## src/rtl/tx_scheduler_if.sv

```systemverilog
// tx_scheduler_if: bundles the requester-side and transmit-buffer-side signals
// of tx_scheduler.
//   req/reqData0/reqData1 : two requesters, each byte held stable while its req is high
//   grant                 : one-hot acceptance pulse back to the requesters
//   bufData/bufLoad       : byte and load strobe to the transmit buffer
//   bufTransmit/bufAuto   : whole-batch transmit strobes to the transmit buffer
//   bufDone               : batch-complete indication from the transmit buffer
//   itemCount/busy/timeoutErr : status
// master = scheduler side, slave = environment side.
interface tx_scheduler_if #(
  parameter int DATA_BIT   = 8,
  parameter int ITEM_COUNT = 4
);
  logic [1:0]                        req;
  logic [DATA_BIT-1:0]               reqData0;
  logic [DATA_BIT-1:0]               reqData1;
  logic [1:0]                        grant;
  logic [DATA_BIT-1:0]               bufData;
  logic                              bufLoad;
  logic                              bufTransmit;
  logic                              bufAuto;
  logic                              bufDone;
  logic [$clog2(ITEM_COUNT+1)-1:0]   itemCount;
  logic                              busy;
  logic                              timeoutErr;

  modport master (
    input  req, reqData0, reqData1, bufDone,
    output grant, bufData, bufLoad, bufTransmit, bufAuto, itemCount, busy, timeoutErr
  );

  modport slave (
    output req, reqData0, reqData1, bufDone,
    input  grant, bufData, bufLoad, bufTransmit, bufAuto, itemCount, busy, timeoutErr
  );
endinterface

```

## src/rtl/tx_scheduler.sv

```systemverilog
// tx_scheduler: round-robin collects bytes from two requesters into a batch of
// ITEM_COUNT bytes for a downstream transmit buffer, then triggers an
// auto-transfer of the whole batch and waits (bounded by TIMEOUT) for bufDone.
// Ports:
//   clk    : system clock, rising edge
//   resetN : asynchronous active-low reset
//   bus    : tx_scheduler_if.master (requests, grants, buffer strobes, status)
module tx_scheduler #(
  parameter int DATA_BIT   = 8,
  parameter int ITEM_COUNT = 4,
  parameter int LOAD_HOLD  = 4,
  parameter int GAP        = 2,
  parameter int TIMEOUT    = 2_000_000
) (
  input  logic             clk,
  input  logic             resetN,
  tx_scheduler_if.master   bus
);

  localparam int IC_W  = $clog2(ITEM_COUNT + 1);
  // One shared cycle counter serves LOAD, both gaps and the XMIT timeout.
  localparam int CMAX  = (TIMEOUT > 256) ? TIMEOUT : 256;
  localparam int CNT_W = $clog2(CMAX + 1);

  typedef enum logic [2:0] {
    IDLE,
    ARB,
    LOAD,
    LOADGAP,
    XMIT,
    RELEASE
  } state_t;

  state_t              state_q;
  logic [CNT_W-1:0]    cnt_q;
  logic [1:0]          grant_q;
  logic [DATA_BIT-1:0] data_q;
  logic                load_q;
  logic                xmit_q;
  logic                err_q;
  logic                prio_q;   // 1: requester 1 wins a tie
  logic [IC_W-1:0]     count_q;

  logic [1:0]          grant_d;
  logic [DATA_BIT-1:0] data_d;

  // Arbitration is resolved while leaving IDLE so that grant and bufData are
  // registered and valid for the whole ARB cycle.
  always_comb begin
    grant_d = '0;
    case (bus.req)
      2'b01:   grant_d = 2'b01;
      2'b10:   grant_d = 2'b10;
      2'b11:   grant_d = prio_q ? 2'b10 : 2'b01;
      default: grant_d = '0;
    endcase
    data_d = grant_d[1] ? bus.reqData1 : bus.reqData0;
  end

  always_ff @(posedge clk or negedge resetN) begin
    if (!resetN) begin
      state_q <= IDLE;
      cnt_q   <= '0;
      grant_q <= '0;
      data_q  <= '0;
      load_q  <= 1'b0;
      xmit_q  <= 1'b0;
      err_q   <= 1'b0;
      prio_q  <= 1'b0;
      count_q <= '0;
    end else begin
      grant_q <= '0;
      case (state_q)
        IDLE: begin
          if (count_q == IC_W'(ITEM_COUNT)) begin
            state_q <= XMIT;
            xmit_q  <= 1'b1;
            cnt_q   <= '0;
          end else if (bus.req != 2'b00) begin
            state_q <= ARB;
            grant_q <= grant_d;
            data_q  <= data_d;
            // Granting requester 0 hands the tie to requester 1 and vice versa.
            prio_q  <= grant_d[0];
          end
        end
        ARB: begin
          state_q <= LOAD;
          load_q  <= 1'b1;
          cnt_q   <= '0;
        end
        LOAD: begin
          if (cnt_q == CNT_W'(LOAD_HOLD - 1)) begin
            state_q <= LOADGAP;
            load_q  <= 1'b0;
            cnt_q   <= '0;
            count_q <= count_q + IC_W'(1);
          end else begin
            cnt_q <= cnt_q + CNT_W'(1);
          end
        end
        LOADGAP: begin
          if (cnt_q == CNT_W'(GAP - 1)) begin
            state_q <= IDLE;
            cnt_q   <= '0;
          end else begin
            cnt_q <= cnt_q + CNT_W'(1);
          end
        end
        XMIT: begin
          // bufDone has priority: a done arriving on the last allowed cycle
          // is a success, not a timeout.
          if (bus.bufDone || (cnt_q == CNT_W'(TIMEOUT - 1))) begin
            state_q <= RELEASE;
            xmit_q  <= 1'b0;
            count_q <= '0;
            cnt_q   <= '0;
            if (!bus.bufDone) begin
              err_q <= 1'b1;
            end
          end else begin
            cnt_q <= cnt_q + CNT_W'(1);
          end
        end
        RELEASE: begin
          if (cnt_q == CNT_W'(GAP - 1)) begin
            state_q <= IDLE;
            cnt_q   <= '0;
          end else begin
            cnt_q <= cnt_q + CNT_W'(1);
          end
        end
        default: begin
          state_q <= IDLE;
        end
      endcase
    end
  end

  assign bus.grant       = grant_q;
  assign bus.bufData     = data_q;
  assign bus.bufLoad     = load_q;
  assign bus.bufTransmit = xmit_q;
  assign bus.bufAuto     = xmit_q;
  assign bus.itemCount   = count_q;
  assign bus.busy        = (state_q != IDLE);
  assign bus.timeoutErr  = err_q;

endmodule
```

## src/flat_wrapper.sv

```systemverilog
// flat-port wrapper written by rule: the top's interface ports become plain ports
module tx_scheduler_flat 
#(
  parameter int DATA_BIT   = 8,
  parameter int ITEM_COUNT = 4,
  parameter int LOAD_HOLD  = 4,
  parameter int GAP        = 2,
  parameter int TIMEOUT    = 2_000_000
)
  (clk, resetN, bus_req, bus_reqData0, bus_reqData1, bus_bufDone, bus_grant, bus_bufData, bus_bufLoad, bus_bufTransmit, bus_bufAuto, bus_itemCount, bus_busy, bus_timeoutErr);
  tx_scheduler_if #(.DATA_BIT(DATA_BIT), .ITEM_COUNT(ITEM_COUNT)) bus_i ();
  input  logic clk;
  input  logic resetN;
  input wire logic [$bits(bus_i.req)-1:0] bus_req;
  input wire logic [$bits(bus_i.reqData0)-1:0] bus_reqData0;
  input wire logic [$bits(bus_i.reqData1)-1:0] bus_reqData1;
  input wire logic [$bits(bus_i.bufDone)-1:0] bus_bufDone;
  output wire logic [$bits(bus_i.grant)-1:0] bus_grant;
  output wire logic [$bits(bus_i.bufData)-1:0] bus_bufData;
  output wire logic [$bits(bus_i.bufLoad)-1:0] bus_bufLoad;
  output wire logic [$bits(bus_i.bufTransmit)-1:0] bus_bufTransmit;
  output wire logic [$bits(bus_i.bufAuto)-1:0] bus_bufAuto;
  output wire logic [$bits(bus_i.itemCount)-1:0] bus_itemCount;
  output wire logic [$bits(bus_i.busy)-1:0] bus_busy;
  output wire logic [$bits(bus_i.timeoutErr)-1:0] bus_timeoutErr;
  assign bus_i.req = bus_req;
  assign bus_i.reqData0 = bus_reqData0;
  assign bus_i.reqData1 = bus_reqData1;
  assign bus_i.bufDone = bus_bufDone;
  assign bus_grant = bus_i.grant;
  assign bus_bufData = bus_i.bufData;
  assign bus_bufLoad = bus_i.bufLoad;
  assign bus_bufTransmit = bus_i.bufTransmit;
  assign bus_bufAuto = bus_i.bufAuto;
  assign bus_itemCount = bus_i.itemCount;
  assign bus_busy = bus_i.busy;
  assign bus_timeoutErr = bus_i.timeoutErr;
  tx_scheduler #(.DATA_BIT(DATA_BIT), .ITEM_COUNT(ITEM_COUNT), .LOAD_HOLD(LOAD_HOLD), .GAP(GAP), .TIMEOUT(TIMEOUT)) u_core (.clk(clk), .resetN(resetN), .bus(bus_i));
endmodule
```

## config.mk

```make
export PLATFORM = ihp-sg13g2
export DESIGN_NAME = tx_scheduler_flat
export DESIGN_NICKNAME = d
export VERILOG_FILES = /design/src/rtl/tx_scheduler_if.sv /design/src/rtl/tx_scheduler.sv /design/src/flat_wrapper.sv
export SDC_FILE = /design/constraint.sdc
export NUM_CORES = 1
export LEC_CHECK = 0
export BUFFER_PORTS_ARGS = -buffer_cell sg13g2_buf_4
export CAP_MARGIN = 20
export CORE_AREA = 35 35 101 153
export DETAILED_ROUTE_END_ITERATION = 10
export DIE_AREA = 0 0 136 188
export PLACE_DENSITY_LB_ADDON = 0.12
export SYNTH_ARGS = -nofsm -noshare
export SYNTH_HDL_FRONTEND = slang
export SYNTH_SLANG_ARGS = --single-unit
export TNS_END_PERCENT = 100
```

## constraint.sdc

```tcl
create_clock -name clk -period 1.39 [get_ports clk]
set_input_delay 0.139 -clock clk [delete_from_list [all_inputs] [get_ports clk]]
set_output_delay 0.139 -clock clk [all_outputs]
set_load 0.05 [all_outputs]
```

==> results_dict.tcl, run 1 <==
set metrics [dict create \
    end_kind "flop" \
    grt_pass1_vias 2100 \
    syn_nets 270 \
    reg2reg_depth 8 \
    slew_violations 0 \
    fin_crit_sh_pct 94.9 \
    rr_endpoint "u_core.cnt_q[8]" \
    n_tap_cell 0 \
    fin_skew_ns 0.00618 \
    wl_per_cell_um 27.4 \
    clk-insertion-delay-late_ns 0.23 \
    grt_pass1_wl_um 14600 \
    drv_fanout 0 \
    tritoncts "built" \
    overflow 0 \
    start_kind "flop" \
    synth.avg_cell_area_um2 16.8 \
    fp.dieH_um 188 \
    drive_above_1_share_pct 19.3 \
    cts_made_buffers 9 \
    min_period_ns 1.32 \
    max_freq_mhz 758 \
    nFillCells 376 \
    drv_cap 0 \
    cp.arrival_ns 1.42 \
    finalHoldViolations 0 \
    crit_required_ns 1.49 \
    syn-cell-area_mm2 0.00417 \
    first_pass_iters 4 \
    setup_viol 0 \
    slowest_stage "dfrbpq_1" \
    core-area_mm2 0.00746 \
    antenna_left 0 \
    final_cell_mix "buf_4, buf_1, dfrbpq_1, nor2_1, inv_1" \
    io_pins 39 \
    clk_path_buf_depth 2 \
    power_mw 4.20 \
    final_core_util_pct 70.7 \
    row_count 30 \
    numClockSinks 41 \
    ys_types 29 \
    fin_area_mm2 0.00527 \
    drc 0 \
    nets 363 \
    powerDensity_mw_per_mm2 796 \
    crit_fanout 7 \
    max_stage_delay_ns 0.22 \
    grt_start_max_net_pins 9 \
    ir_drop_v 0.00533 \
    r2r_start "u_core.cnt_q[4]" \
    tightest_slew_ns 0.261 \
    crit_chain "buf_1 -> nand4_1 -> nor2_1 -> nand4_1 -> buf_4 -> buf_1 -> or3_1 -> a21oi_1" \
    vias_per_cell 6.33 \
    critical-path-top-delay-family "simple AND/OR/NAND/NOR gates" \
    ys_seq_area_share_pct 48.1 \
    p_leak_nw 163 \
    status "finished clean" \
    vias 2196 \
    area.growth.synth_to_final_pct 26.3 \
    synth_seq_cells 41 \
    die_area_mm2 0.0256 \
    cts_root_buffer "buf_4" \
    synthCells 249 \
    drtIter0Drc 204 \
    rrSetupSlack_ns 0.07 \
    clk_pin_slew_worst_paths_ns 0.05 \
    hold_path_class "input pin to async pin" \
    synth_warnings 1 \
    holdBufCountCts 0 \
    grt_util_all_layers_pct 5.20 \
    cp_num_buf_inv 3 \
    place_area_mm2 0.00498 \
    cp_num_cells 8 \
    mostFrequentLayoutCell "buf_4" \
    endpoint "u_core.cnt_q[8]" \
    antenna_found_initial 0 \
    floorplan.initialDensity_pct 56.0 \
    gp_congestion 0.513 \
    antenna_cells 0 \
    htreeDepth 3 \
    io_buffers 38 \
    dp_hpwl_um 7750 \
    drt-total-wl_um 9500 \
    relSlewSlack_pct 89.6 \
    critPathKind "flop to flop" \
    startpoint "u_core.cnt_q[4]" \
    die_x_um 136 \
]
==> worst register-to-register path: cells and delay by family (launching register included) <==
kind	cells	stage delay, ns
AND/OR/NAND/NOR	4	0.55
AO/OA/AOI/OAI	1	0.08
flip-flops	1	0.22
buffers and inverters	3	0.34
==> routing by layer <==
layer / share of wire, % / GRT usage [%] / vias to the layer above / wire length [um]
Metal5: 0 / 0 / - / 0
Metal4: 6.2 / 0.173 / 0 / 592
Metal3: 35 / 6.46 / 75 / 3320
Metal2: 59 / 15.0 / 989 / 5580
Metal1: - / - / 1132 / -
==> area by class of cell <==
class,instances,area [um^2],share of cell area (%)
Multi-Input combinational cell,186,2020,38.4
Clock inverter,7,38.1,0.722
Inverter,14,76.2,1.44
Timing Repair Buffer,90,991,18.8
Sequential cell,41,2010,38.2
Clock buffer,9,131,2.48
==> kinds of logic after synthesis <==
| logic type | share of synthesized area (%) |
|---|---|
| compound gates | 10.1 |
| xor+xnor | 3.48 |
| buf+inv | 3.65 |
| flops | 48.1 |
| mux | 7.82 |
| simple gates | 26.8 |
==> sequential cells by signal (all words and copies together), names as in the netlist <==
name and count:
u_core.state_q 3, u_core.bus.timeoutErr 1, u_core.bus.itemCount 3, u_core.bus.bufData 8
u_core.bus.bufLoad 1, u_core.bus.bufAuto 1, u_core.prio_q 1, u_core.bus.grant 2
u_core.cnt_q 21
==> through the flow <==
stage	setup slack [ns]	setup TNS (ns)	hold WS (ns)	instances
after floorplan	0.0839	0	0.236	249
after global placement	0.0216	0	0.276	319
after CTS	0.0396	0	0.107	336
after global routing	-0.00878	-0.00878	0.0936	347
final	0.0706	0	0.108	347
after detailed placement	0.00454	0	0.279	319
==> cell usage after synthesis <==
master	instances	area, um^2
nand2b_1	4	36.3
or3_1	6	76.2
a22oi_1	4	43.4
nor2_1	21	152
nor2b_1	4	36.3
mux2_1	18	327
nand2_1	14	102
and3_1	2	25.4
xnor2_1	5	72.6
a21o_1	4	50.8
nor2_2	1	10.9
or2_1	3	27.2
a21oi_1	13	118
nand3_1	15	136
nor4_2	3	65.3
and2_1	4	36.3
buf_1	6	43.5
nor3_1	8	72.6
buf_8	1	23.6
nand4_1	16	174
dfrbpq_1	41	2010
nand3b_1	3	38.1
nor4_1	8	87.1
buf_2	1	9.07
a221oi_1	2	29.0
inv_1	14	76.2
o21ai_1	20	181
xor2_1	5	72.6
or4_1	3	43.5
==> worst min-delay path by stage <==
stage	start	to
after global routing	resetN	u_core.cnt_q[14]
after global placement	u_core.bus.timeoutErr	u_core.bus.timeoutErr
after floorplan	resetN	u_core.bus.bufAuto
after CTS	resetN	u_core.cnt_q[14]
after detailed placement	u_core.bus.timeoutErr	u_core.bus.timeoutErr
final	resetN	u_core.cnt_q[14]
==> power breakdown <==
group	switching [mW]	internal, mW	total (mW)
Clock	0.272	0.253	0.525
Combinational	0.905	0.682	1.59
Sequential	0.130	1.96	2.09
Total	1.31	2.89	4.20
==> what timing repair did <==
action | CTS | global route
pin swaps | 0 | 8
resized for setup | 0 | 5
setup buffers | 1 | 11
endpoints found under the setup margin | 6 | 23
No activity file was read; power rests on OpenSTA's default activity.
==> run 2: changes to the inputs <==
CORE_AREA = 18 18 84 136   (was 35 35 101 153)
DIE_AREA = 0 0 102 154   (was 0 0 136 188)
PLACE_DENSITY_LB_ADDON = 0.25   (was 0.12)
clock period = 1.25 ns   (was 1.39 ns; I/O delays follow)
==> run 2 against run 1 <==
The run now ends with negative setup slack unresolved. Utilization increased by 6.4 points. Clock skew increased by 0.0018 ns. Sequential power increased by 11%. Setup slack got worse by 0.092 ns. Sequential cell count unchanged. Combinational power increased by 17%. Global-route usage increased by 3.4 points. Critical path depth increased by 2. Register-to-register slack got worse by 0.09 ns. Total power increased by 13%. Final area increased by 9.1%. Non-clock buffer count increased by 39. Critical path type unchanged.
==> results_dict.tcl, run 2 (synthesis gave the netlist of run 1 again) <==
set metrics [dict create \
    p_leak_nw 147 \
    antenna_cells 0 \
    row_count 30 \
    end_kind "flop" \
    drt-total-wl_um 9820 \
    violations "negative setup slack" \
    slew_violations 0 \
    max_stage_delay_ns 0.20 \
    place_area_mm2 0.00522 \
    fin_area_mm2 0.00576 \
    setup_viol 7 \
    fp.dieH_um 154 \
    cts_made_buffers 9 \
    finalHoldViolations 0 \
    start_kind "flop" \
    grt_util_all_layers_pct 8.59 \
    setup_tns_ns -0.0890 \
    drc 0 \
    fin_crit_sh_pct 102 \
    n_tap_cell 0 \
    grt_pass1_vias 2244 \
    grt_start_max_net_pins 9 \
    drive_above_1_share_pct 29.3 \
    ir_drop_v 0.00707 \
    regMostFlops "u_core.cnt_q" \
    cts_root_buffer "buf_4" \
    max_freq_mhz 787 \
    fin_skew_ns 0.00799 \
    clk-insertion-delay-late_ns 0.23 \
    first_pass_iters 5 \
    mostFrequentLayoutCell "buf_1" \
    numClockSinks 41 \
    clk_path_buf_depth 2 \
    antenna_found_initial 0 \
    dp_hpwl_um 7460 \
    hold_ws_ns 0.112 \
    area.growth.synth_to_final_pct 37.9 \
    crit_chain "buf_8 -> buf_8 -> nand4_1 -> buf_2 -> nor2_2 -> nand4_1 -> buf_4 -> buf_1 -> o21ai_1 -> a21oi_1" \
    powerDensity_mw_per_mm2 827 \
    critPathKind "flop to flop" \
    tightest_slew_ns 0.230 \
    crit_fanout 8 \
    final_cell_mix "buf_1, buf_4, dfrbpq_1, buf_2, inv_1" \
    gp_congestion 0.522 \
    cp.arrival_ns 1.38 \
    grt_setup_unrepaired "yes" \
    antenna_left 0 \
    holdBufCountCts 0 \
    overflow 0 \
    htreeDepth 3 \
    vias 2469 \
    grt_pass1_wl_um 14800 \
    io_pins 39 \
    hold_path_class "input pin to async pin" \
    core-area_mm2 0.00746 \
    die_x_um 102 \
    floorplan.initialDensity_pct 56.0 \
    drtIter0Drc 264 \
    clk_pin_slew_worst_paths_ns 0.05 \
    drv_cap 0 \
    status "complete, but fails checks" \
    nets 402 \
    min_period_ns 1.27 \
    die_area_mm2 0.0157 \
    vias_per_cell 6.40 \
    io_buffers 38 \
    slowest_stage "dfrbpq_2" \
    power_mw 4.76 \
    tritoncts "built" \
    wl_per_cell_um 25.4 \
    fin_ws_ns -0.0213 \
    crit_required_ns 1.36 \
    largest_reg_flops 21 \
    drv_fanout 0 \
    relSlewSlack_pct 90.8 \
]
[run 2: final timing paths]
kind                                        from                     to  slack (ns)  cells after the start
max                              u_core.cnt_q[3]       u_core.cnt_q[10]       -0.02                     10
min                                       resetN        u_core.cnt_q[9]        0.11                      1
max reg2reg                      u_core.cnt_q[3]       u_core.cnt_q[10]       -0.02                     10
min reg2reg                u_core.bus.timeoutErr  u_core.bus.timeoutErr        0.29                      2
max in group asynchronous                 resetN        u_core.cnt_q[5]        0.73                      3
min in group clk                      bus_req[1]    u_core.bus.grant[0]        0.14                      3
[run 2: worst max-delay path, delay by kind of cell (launching register included)]
family	cells	cell delay [ns]
simple gates	3	0.33
compound gates	2	0.15
buf+inv	5	0.47
flops	1	0.20
[run 2: cell type report]
type	instances	area, um^2
multi-input cells	186	2130
inverters	14	76.2
clock inverters	7	38.1
flip-flops and latches	41	2030
repair buffers	129	1360
fillers	318	1700
clock buffers	9	131
[run 2: through the flow]
stage	setup WS, ns	utilization (%)	cells
final	-0.0213	77.2	386
after global routing	-0.107	77.2	386
after CTS	-0.0181	73.4	374
after detailed placement	-0.0652	70.0	350
after global placement	-0.0669	70.0	350
after floorplan	0.0177	-	249
[run 2: power breakdown]
group / switching (mW) / internal, mW / total (mW)
Sequential: 0.138 / 2.18 / 2.32
Clock: 0.301 / 0.281 / 0.583
Combinational: 1.07 / 0.791 / 1.86
[run 2: routing by layer]
layer   vias to the layer above  global-route usage (%)  wire, um
Metal4                        0                    1.09       958
Metal5                        -                       0         0
Metal3                      166                    9.49      3150
Metal1                     1217                       -         -
Metal2                     1086                    26.4      5710
[run 2: timing repair]
action / in CTS / in global routing
pin swaps: 10 / 25
resized for setup: 5 / 34
setup endpoints to repair: 16 / 29
setup buffers: 8 / 14
==> run 3: changes to the inputs <==
CELL_PAD_IN_SITES_DETAIL_PLACEMENT = 2   (was default)
CELL_PAD_IN_SITES_GLOBAL_PLACEMENT = 2   (was default)
CORE_AREA = 18 18 99 161   (was 18 18 84 136)
DIE_AREA = 0 0 117 179   (was 0 0 102 154)
==> run 3 against run 2 <==
Critical path type unchanged. Worst hold slack better by 0.043 ns. Clock power is 59% higher. Non-clock buffer count is 8 higher. First-iteration DRC count is 45% lower. Die area is 33% higher. Sequential cell count stayed put. Clock skew is 0.0054 ns lower. Sequential power hardly changed. The run still ends with negative setup slack unresolved. Final area is 3.1% higher. Highest routed layer unchanged. Wire length is 25% higher. Utilization is 25 points lower. Via count is 0.41% lower.
==> results_dict.tcl, run 3 (synthesis gave the netlist of run 1 again) <==
set metrics [dict create \
    slew_violations 0 \
    fin_area_mm2 0.00593 \
    grt_pass1_vias 2521 \
    end_kind "flop" \
    cts_made_buffers 9 \
    floorplan.initialDensity_pct 37.0 \
    regMostFlops "u_core.cnt_q" \
    grt_pass1_wl_um 18500 \
    core-area_mm2 0.0113 \
    clk_pin_slew_worst_paths_ns 0.03 \
    grt_start_max_net_pins 9 \
    area.growth.synth_to_final_pct 42.1 \
    grt_util_all_layers_pct 8.28 \
    p_int_mw 3.58 \
    violations "negative setup slack" \
    crit_required_ns 1.31 \
    power_frac_clock_pct 17.8 \
    max_freq_mhz 704 \
    largest_reg_flops 21 \
    dp.cells 357 \
    crit_fanout 4 \
    antenna_left 0 \
    ir_drop_v 0.00885 \
    clk_path_buf_depth 2 \
    io_pins 39 \
    antenna_cells 0 \
    nFillCells 719 \
    setup_viol 24 \
    fp.dieH_um 179 \
    hold_path_class "input pin to async pin" \
    layout.cells.non_filler 394 \
    fin_skew_ns 0.00261 \
    tritoncts "built" \
    io_buffers 38 \
    power_mw 5.21 \
    drc 0 \
    status "complete, but fails checks" \
    combPwrFrac_pct 37.5 \
    place_area_mm2 0.00534 \
    power.net_switching_mw 1.63 \
    gp_congestion 0.501 \
    fin_ws_ns -0.171 \
    powerDensity_mw_per_mm2 879 \
    gr-max-usage-layer "Metal2" \
    clk-insertion-delay-late_ns 0.18 \
    finalHoldViolations 0 \
    pwr-share-seq_pct 44.7 \
    vias_per_cell 6.24 \
    nets 410 \
    drv_cap 0 \
    drt-total-wl_um 12200 \
    cp.arrival_ns 1.48 \
    min_period_ns 1.42 \
    mostFrequentLayoutCell "buf_1" \
    n_tap_cell 0 \
    overflow 0 \
    relSlewSlack_pct 90.2 \
    drive_above_1_share_pct 28.4 \
    cts_root_buffer "buf_8" \
    antenna_found_initial 0 \
    numClockSinks 41 \
    hold_ws_ns 0.156 \
    drv_fanout 0 \
    die_area_mm2 0.0209 \
    drtIter0Drc 144 \
    die_x_um 117 \
    critPathKind "flop to flop" \
    tightest_slew_ns 0.247 \
    multi_input_area_mm2 0.00213 \
    p_leak_nw 364 \
    htreeDepth 3 \
    metal4_usage_pct 0.676 \
    row_count 37 \
    start_kind "flop" \
    use_metal2_pct 26.7 \
    dp_hpwl_um 9300 \
    final_cell_mix "buf_1, buf_4, dfrbpq_1, buf_2, inv_1" \
    fin_crit_sh_pct 114 \
    seqCellArea_mm2 0.00202 \
    vias 2459 \
    use_metal3_pct 8.59 \
    grt_setup_unrepaired "yes" \
    first_pass_iters 4 \
    switching_share_pct 31.3 \
    wl_per_cell_um 31.0 \
]
## run 3: changes by cell type in the layout (fill, tap and decap cells not counted), moves of 2 or more
cell | before | now
buf_8 | 3 | 16
buf_4 | 54 | 42
buf_1 | 56 | 65
buf_2 | 25 | 23
nand2_1 | 14 | 12
nand2_2 | 0 | 2
## run 3: final timing paths
path	cells after the start	start	slack, ns	endpoint
hold reg to reg	2	u_core.bus.timeoutErr	0.31	u_core.bus.timeoutErr
max in group asynchronous	3	resetN	0.72	u_core.bus.bufAuto
setup reg to reg	7	u_core.cnt_q[10]	-0.17	u_core.cnt_q[20]
hold / removal	1	resetN	0.16	u_core.cnt_q[7]
min in group clk	3	bus_req[1]	0.19	u_core.bus.grant[0]
setup / recovery	7	u_core.cnt_q[10]	-0.17	u_core.cnt_q[20]
## run 3: final cells by class
| type | instances | area share (%) |
|---|---|---|
| Inverter | 14 | 1.28 |
| Clock buffer | 9 | 3.58 |
| Clock inverter | 7 | 0.642 |
| Sequential cell | 41 | 34.1 |
| Timing Repair Buffer | 137 | 24.5 |
| Multi-Input combinational cell | 186 | 35.8 |
## run 3: per-stage QoR
step,setup TNS (ns),setup slack (ns),util [%]
2_1_floorplan,0,0.0177,-
3_3_place_gp,-0.219,-0.0694,47.3
3_5_place_dp,-0.669,-0.101,47.3
4_1_cts,-0.253,-0.0390,50.9
5_1_grt,-3.68,-0.253,52.6
6_report,-1.38,-0.171,52.6
## run 3: power groups by stage
stage / Sequential [mW] / Clock [mW] / Combinational, mW
after global routing: 2.36 / 0.985 / 2.11
after floorplan: 2.67 / 0 / 0.731
after CTS: 2.33 / 0.941 / 1.92
after global placement: 2.34 / 0 / 1.82
after detailed placement: 2.35 / 0 / 1.87
final: 2.33 / 0.927 / 1.95
## run 3: timing repair
action                     4_1_cts  5_1_grt
gates cloned                     0        0
resized for setup               13       31
setup endpoints to repair       19       36
hold buffers                     0        0
pin swaps                       17       21
setup buffers                   10       14
## run 3: per-layer routing
metal   up-vias  routed length (um)
Metal1     1227                   -
Metal2     1141                7570
Metal3       91                3820
Metal4        0                 835
Metal5        -                   0
## run 3: critical path, stage by stage (launching register included)
cell and delay, ns:
dfrbpq_2 0.20, nand4_1 0.19, buf_1 0.12, nor4_2 0.24, nand3_1 0.20, buf_1 0.12
or3_1 0.15, a21oi_2 0.07
